### config.mk
export PLATFORM = ihp-sg13g2
export DESIGN_NAME = mac_seq_ctrl
export DESIGN_NICKNAME = d
export VERILOG_FILES = /design/src/rtl/mac_seq_ctrl.sv
export SDC_FILE = /design/constraint.sdc
export NUM_CORES = 1
export LEC_CHECK = 0
export BUFFER_PORTS_ARGS = -buffer_cell sg13g2_buf_2
export CORE_MARGIN = 20
export CORE_UTILIZATION = 45
export DETAILED_ROUTE_END_ITERATION = 8
export PLACE_DENSITY = 0.71
export SYNTH_ARGS = -nofsm -noshare
export SYNTH_HDL_FRONTEND = slang
export SYNTH_SLANG_ARGS = --single-unit
### constraint.sdc
create_clock -name clk -period 5.15 [get_ports clk]
set_input_delay 0.7725 -clock clk [delete_from_list [all_inputs] [get_ports clk]]
set_output_delay 0.7725 -clock clk [all_outputs]
set_load 0.03 [all_outputs]
### src/rtl/mac_seq_ctrl.sv
// MAC sequencer: streams len operand pairs through an 8x8 multiplier and accumulates the products.
// Optional saturating accumulate with sticky ovf flag when MAC_SAT_EN is defined.

module multiplier (
  input  logic [7:0]  i_a,
  input  logic [7:0]  i_b,
  output logic [21:0] o_p
);
  logic [15:0] w_prod;

  assign w_prod = 16'(i_a) * 16'(i_b);
  assign o_p    = {6'd0, w_prod};
endmodule

module mac_seq_ctrl #(
  parameter int LEN_W = 7,
  parameter int ACC_W = 22
) (
  input  logic             clk,
  input  logic             rst_n,
  input  logic             start,
  input  logic [LEN_W-1:0] len,
  input  logic             in_valid,
  output logic             in_ready,
  input  logic [7:0]       a,
  input  logic [7:0]       b,
  output logic             busy,
  output logic             done,
  output logic [ACC_W-1:0] acc_out,
  output logic             ovf
);
  typedef enum logic [1:0] {
    S_IDLE,
    S_RUN,
    S_DRAIN,
    S_DONE
  } state_t;

  state_t             r_state;
  state_t             w_next;
  logic [LEN_W-1:0]   r_count;
  logic [ACC_W-1:0]   r_pq;
  logic               r_pvld;
  logic [ACC_W-1:0]   r_acc;
  logic [ACC_W-1:0]   w_prod;
  logic               w_accept;
  logic               w_cmd;

  multiplier u_mult (
    .i_a (a),
    .i_b (b),
    .o_p (w_prod)
  );

  assign w_accept = in_valid && (r_state == S_RUN);
  assign w_cmd    = start && (r_state == S_IDLE);

  always_ff @(posedge clk) begin
    if (!rst_n) begin
      r_state <= S_IDLE;
    end else begin
      r_state <= w_next;
    end
  end

  always_comb begin
    w_next   = r_state;
    in_ready = 1'b0;
    busy     = 1'b1;
    done     = 1'b0;
    case (r_state)
      S_IDLE: begin
        busy = 1'b0;
        if (start) begin
          w_next = (len != '0) ? S_RUN : S_DONE;
        end
      end
      S_RUN: begin
        in_ready = 1'b1;
        if (in_valid && (r_count == LEN_W'(1))) begin
          w_next = S_DRAIN;
        end
      end
      S_DRAIN: begin
        w_next = S_DONE;
      end
      S_DONE: begin
        done   = 1'b1;
        w_next = S_IDLE;
      end
      default: begin
        w_next = S_IDLE;
      end
    endcase
  end

  // Product stage: one registered product per accepted beat; p_vld drops on any idle cycle.
  always_ff @(posedge clk) begin
    if (!rst_n) begin
      r_pq    <= '0;
      r_pvld  <= 1'b0;
      r_count <= '0;
    end else begin
      r_pvld <= w_accept;
      if (w_accept) begin
        r_pq    <= w_prod;
        r_count <= r_count - LEN_W'(1);
      end else if (w_cmd && (len != '0)) begin
        r_count <= len;
      end
    end
  end

`ifdef MAC_SAT_EN
  logic               r_ovf;
  logic [ACC_W:0]     w_sum;

  assign w_sum = {1'b0, r_acc} + {1'b0, r_pq};

  // Once saturated, the accumulator is pinned at all-ones until the next command.
  always_ff @(posedge clk) begin
    if (!rst_n) begin
      r_acc <= '0;
      r_ovf <= 1'b0;
    end else if (w_cmd) begin
      r_acc <= '0;
      r_ovf <= 1'b0;
    end else if (r_pvld) begin
      if (w_sum[ACC_W] || r_ovf) begin
        r_acc <= '1;
        r_ovf <= 1'b1;
      end else begin
        r_acc <= w_sum[ACC_W-1:0];
      end
    end
  end

  assign ovf = r_ovf;
`else
  always_ff @(posedge clk) begin
    if (!rst_n) begin
      r_acc <= '0;
    end else if (w_cmd) begin
      r_acc <= '0;
    end else if (r_pvld) begin
      r_acc <= r_acc + r_pq;
    end
  end

  assign ovf = 1'b0;
`endif

  assign acc_out = r_acc;

endmodule

==> results_dict.tcl, run 1 <==
set metrics [dict create \
    finish.instance_area_um2 10900 \
    synthFlopType "dfrbpq_1" \
    stages_on_the_worst_setup_path 18 \
    clk_transition_reported_paths_ns 0.03 \
    cts_root_buf "buf_8" \
    synth.lib_cells_used.distinct 37 \
    layout_min_cycle_time_ns 3.58 \
    ff2ff_path_depth 15 \
    cts-resized-gates 0 \
    design.die.area_um2 36800 \
    cp.buffers_inverters 3 \
    static-leakage-power_uw 0.741 \
    timing.setup.critical_path_class "in -> reg" \
    path_type_of_the_worst_min_delay_path "reg -> reg" \
    global_route_wire_length_before_repair_um 29100 \
    final_core_util_pct 49.0 \
    reg2reg_from "acc_out[0]" \
    post_drt_wl_per_cell_um 18.4 \
    die_w_um 192 \
    die_h_um 192 \
    critPathMaxFanout 8 \
    grt_max_degree 9 \
    number_of_search_and_repair_iterations_in_the_first_detailed_routing_pass 4 \
    grt_residual_overflow 0 \
    tritoncts "done" \
    endpoint_class_of_the_critical_path "register" \
    critPathCapture "r_pq[15]" \
    vias_in_the_first_global_route 5453 \
    clkLatencyLatePin_ns 0.17 \
    num-nets-final 951 \
    via_count 5352 \
    unrepaired_setup_endpoints_after_global_routing "no" \
    drt_iter0_markers 239 \
    fill_cells 1400 \
    start_util_pct 46.5 \
    outcome "finished clean" \
    slew_at_the_pin_closest_to_its_max_slew_limit_ns 0.331 \
    netlist.top_cell.by_area "dfrbpq_1" \
    vias_per_cell 5.80 \
    yosysSeqAreaShare_pct 22.7 \
    timing.setup.tns_ns 0 \
    post-cts-setup-buffer-count 0 \
    placer_congestion 0.503 \
    drc_errors 0 \
    core_area_um2 22300 \
    netlist_instances 841 \
    synth-warning-count 1 \
    wirelength_metal2_um 8870 \
    route.metal3.wl_um 7790 \
    synthesis.area_per_instance_um2 12.3 \
    power_density_nw_per_um2 113 \
    finalHoldViolations 0 \
    crit_chain "buf_2, buf_1, buf_1, a22oi_1, o21ai_1, xor2_1, xnor2_1, a21o_2, nand4_1, a21o_1, a22oi_1, nand4_1, a221oi_1, nor4_2, a221oi_1, o21ai_1, a21o_1, a21oi_2" \
    most-common-layout-cells "137 x nand2_1, 83 x nor2_1, 69 x xnor2_1" \
    irDropWorstVdd_v 0.00126 \
    antenna_violations_before_repair 0 \
    clock_tree.buffer_depth 2 \
    cts_made_buffers 9 \
    capture_instance_of_the_worst_register_to_register_path "acc_out[21]" \
    number_of_pins_with_negative_max_slew_slack_in_the_final_report 0 \
    drtAntennaViolNets 0 \
    post_synth_main_area_contributors "dfrbpq_1 23%, xnor2_1 9.7%, nand2_1 9.6%, xor2_1 7.8%, nor2_1 5.8%" \
    most_common_cell_after_layout_fill_and_taps_aside "nand2_1" \
    drv_fanout 0 \
    cpMaxStageDelayCell "a221oi_1" \
    n_tap_cell 0 \
    power.total_uw 1230 \
    num_antenna_cells 0 \
    worst-r2r-setup-slack_ns 2.61 \
    drive_above_1_share_pct 7.59 \
    fmax_mhz 279 \
    mappedNetlistArea_um2 10400 \
    worst_ep_required_time_ns 5.20 \
    clock_sink_count 48 \
    fin_hold_ws_ns 0.296 \
    rows 39 \
    routed_wirelength_um 17000 \
    final_min_period_over_clock_period_pct 69.6 \
    cp.arrival_ns 3.63 \
    max_stage_delay_ns 0.27 \
    worst_slew_margin_rel_pct 86.8 \
    worst_setup_start_kind "primary input" \
    metal4_wirelength_um 336 \
    grt.total_usage_pct 6.35 \
    critical_path.startpoint "b[3]" \
    worst_clock_skew_ns 0.00468 \
    placement_stage_cell_area_um2 10700 \
    synth.ff_latch_count 48 \
    count_of_max_cap_constraint_violations 0 \
    final-setup-viol-count 0 \
    design.portCount 53 \
    port-buffer-count 51 \
    path_delay_family "compound AO/OA/AOI/OAI gates" \
    clock_tree.htree_level_count 3 \
    holdBufCountCts 0 \
    synthDominantCellAreaShare_pct 22.7 \
    areaGrowthSynthToFinish_pct 5.36 \
    place.detailed.hpwl_um 14200 \
]
==> worst min-delay path by stage <==
stage                     startpoint          to  slack [ns]  depth (start not counted)
after global placement    r_count[3]  r_count[3]        0.29                          2
final                     r_count[3]  r_count[3]        0.30                          2
after CTS                 r_count[3]  r_count[3]        0.30                          2
after detailed placement  r_count[3]  r_count[3]        0.29                          2
after global routing      r_count[3]  r_count[3]        0.33                          2
after floorplan           r_count[3]  r_count[3]        0.27                          2
==> cell usage after synthesis (22+ instances only) <==
cell      instances
a21oi_1          53
a22oi_1          23
and2_1           28
buf_1            35
dfrbpq_1         48
nand2_1         137
nor2_1           83
nor3_1           22
o21ai_1          64
xnor2_1          69
xor2_1           56
==> logic make-up after synthesis <==
kind of cell / after synthesis / synth area share [%]
muxes: 9 / 1.58
buffers and inverters: 88 / 8.42
and+or+nand+nor: 393 / 32.3
DFF: 48 / 22.7
other: 2 / 0.140
AOI/OAI and AO/OA: 176 / 17.3
xor gates and xnor gates: 125 / 17.5
==> power by group <==
| part | internal (uW) | switching, uW |
|---|---|---|
| clock network | 128 | 84.7 |
| logic | 206 | 266 |
| registers | 534 | 14.2 |
==> sequential cells by signal, summed over array words and instances (netlist names) <==
| register | cells |
|---|---|
| r_pvld | 1 |
| r_count | 7 |
| acc_out | 22 |
| r_state | 2 |
| r_pq | 16 |
==> layout make-up <==
class / count / area, um2 / area share [%]
multi-input cells: 703 / 7130 / 65.3
inverters: 21 / 114 / 1.05
tie cells: 49 / 356 / 3.26
flip-flops and latches: 48 / 2350 / 21.5
clock buffers: 9 / 212 / 1.94
repair buffers: 92 / 760 / 6.96
==> worst min-delay path, delay by kind of cell (launching register included) <==
kind | cells | cell delay, ns
AND/OR/NAND/NOR | 1 | 0.03
AO/OA/AOI/OAI | 1 | 0.05
flip-flops | 1 | 0.17
==> stage by stage <==
step	worst slack, ns	std cells
after floorplan	1.91	888
after global placement	1.47	913
after detailed placement	1.40	913
after CTS	1.58	922
after global routing	1.26	922
final	1.57	922
==> layer usage <==
metal   vias up  global-route usage (%)  part of all wire, %
Metal5        -                       0                    0
Metal4        0                       0                  2.0
Metal3       70                    10.5                   46
Metal2     2321                    15.5                   52
Metal1     2961                       -                    -
No activity file was read; power rests on OpenSTA's default activity.
==> run 2: changes to the inputs <==
==> constraint.sdc (replaced) <==
create_clock -name clk -period 3.5 [get_ports clk]
set_input_delay 0.525 -clock clk [delete_from_list [all_inputs] [get_ports clk]]
set_output_delay 0.525 -clock clk [all_outputs]
set_load 0.03 [all_outputs]
==> run 2 against run 1 <==
  * Sequential share of layout area is essentially flat
  * Count of clock-buffer cells in the layout did not move
  * Worst hold slack better by 0.0040 ns
  * Setup slack got worse by 1.3 ns
  * Utilization increased by 0.081 points
  * Clock power up 47%
  * Critical path depth down 1
  * Cell area rose by 0.17%
  * Sequential power grew 47%
  * Critical path type unchanged
==> results_dict.tcl, run 2 (same netlist as run 1, synthesis figures left out) <==
set metrics [dict create \
    num_antenna_cells 0 \
    route.metal3.wl_um 7780 \
    design.die.area_um2 36800 \
    cp.arrival_ns 3.28 \
    irDropWorstVdd_v 0.00219 \
    vias_per_cell 5.78 \
    via_count 5341 \
    placer_congestion 0.498 \
    post_drt_wl_per_cell_um 18.5 \
    finish.instance_area_um2 10900 \
    cts_root_buf "buf_8" \
    rows 39 \
    static-leakage-power_uw 0.736 \
    drive_above_1_share_pct 7.79 \
    cts_made_buffers 9 \
    worst-r2r-setup-slack_ns 0.94 \
    holdBufCountCts 0 \
    antenna_violations_before_repair 0 \
    clock_tree.htree_level_count 3 \
    slew_at_the_pin_closest_to_its_max_slew_limit_ns 0.365 \
    max_stage_delay_ns 0.28 \
    n_tap_cell 0 \
    worst_slew_margin_rel_pct 85.4 \
    timing.critical_path.mode_cell "a221oi_1" \
    global_route_wire_length_before_repair_um 28700 \
    count_of_max_cap_constraint_violations 0 \
    critPathMaxFanout 8 \
    finalHoldViolations 0 \
    metal4_wirelength_um 435 \
    grt.total_usage_pct 6.28 \
    drc_errors 0 \
    number_of_pins_with_negative_max_slew_slack_in_the_final_report 0 \
    wirelength_metal2_um 8890 \
    die_h_um 192 \
    largest_reg_flops 22 \
    port-buffer-count 51 \
    drt_iter0_markers 218 \
    design.portCount 53 \
    clock_tree.buffer_depth 2 \
    areaGrowthSynthToFinish_pct 5.53 \
    dp_slack_ns 0.116 \
    power.total_uw 1820 \
    worst_setup_start_kind "primary input" \
    vias_in_the_first_global_route 5271 \
    final_cell_count_no_fill 924 \
    outcome "finished clean" \
    dp_cells 915 \
    cp.buffers_inverters 2 \
    drv_fanout 0 \
    crit_chain "buf_2, buf_1, a22oi_1, o21ai_1, xnor2_1, a221oi_1, a21o_1, nor4_2, xnor2_1, a22oi_1, nand4_1, a221oi_1, nor4_2, a221oi_1, o21ai_1, a21o_1, a21oi_2" \
    clock_sink_count 48 \
    tritoncts "done" \
    routed_wirelength_um 17100 \
    post-cts-setup-buffer-count 0 \
    start_util_pct 46.5 \
    most-common-layout-cells "137 x nand2_1, 83 x nor2_1, 69 x xnor2_1" \
    timing.setup.tns_ns 0 \
    num-nets-final 953 \
    final-setup-viol-count 0 \
    timing.setup.critical_path_class "in -> reg" \
    core_area_um2 22300 \
    grt_residual_overflow 0 \
    die_w_um 192 \
    place.detailed.hpwl_um 14300 \
    timing.final.ws_setup_ns 0.271 \
    endpoint_class_of_the_critical_path "register" \
    number_of_search_and_repair_iterations_in_the_first_detailed_routing_pass 4 \
    clk_transition_reported_paths_ns 0.03 \
    path_delay_family "compound AO/OA/AOI/OAI gates" \
    drtAntennaViolNets 0 \
    power_density_nw_per_um2 166 \
    layout_min_cycle_time_ns 3.23 \
    clkLatencyLatePin_ns 0.17 \
    final_min_period_over_clock_period_pct 92.3 \
    worst_ep_required_time_ns 3.55 \
    fmax_mhz 310 \
    most_common_cell_after_layout_fill_and_taps_aside "nand2_1" \
    worst_clock_skew_ns 0.00273 \
    grt_max_degree 9 \
    unrepaired_setup_endpoints_after_global_routing "no" \
    cpMaxStageDelayCell "nand4_1" \
    path_type_of_the_worst_min_delay_path "reg -> reg" \
    cts-resized-gates 0 \
    placement_stage_cell_area_um2 10700 \
]
[run 2: final timing paths]
path / start / end / cells past startpoint
hold / removal: r_count[3] / r_count[3] / 2
setup / recovery: a[3] / r_pq[15] / 17
hold reg to reg: r_count[3] / r_count[3] / 2
setup reg to reg: acc_out[1] / acc_out[21] / 15
[run 2: where the power goes]
part	internal, uW	switching (uW)
logic	304	393
registers	786	21.2
clock network	189	126
total	1280	539
[run 2: layout make-up]
type                       instances  area, um2
tie                               49        356
multi-input combinational        703       7130
timing repair buffer              94        778
clock buffer                       9        212
inverter                          21        114
fill                            1424      11300
sequential                        48       2350
[run 2: tightest hold or removal path, delay by kind of cell (launching register included)]
kind,cells,cell delay (ns)
compound gates,1,0.05
flops,1,0.18
simple gates,1,0.03
[run 2: through the flow]
stage / utilization (%) / hold WS (ns)
after CTS: 49.1 / 0.302
after global routing: 49.1 / 0.328
final: 49.1 / 0.300
after floorplan: - / 0.273
after global placement: 48.1 / 0.290
after detailed placement: 48.1 / 0.293
[run 2: per-layer routing]
layer   global-route usage [%]  part of all wire [%]  vias to the layer above
Metal1                       -                     -                     2964
Metal2                    15.3                    52                     2297
Metal3                    10.4                    45                       80
Metal4                       0                   2.5                        0
Metal5                       0                     0                        -
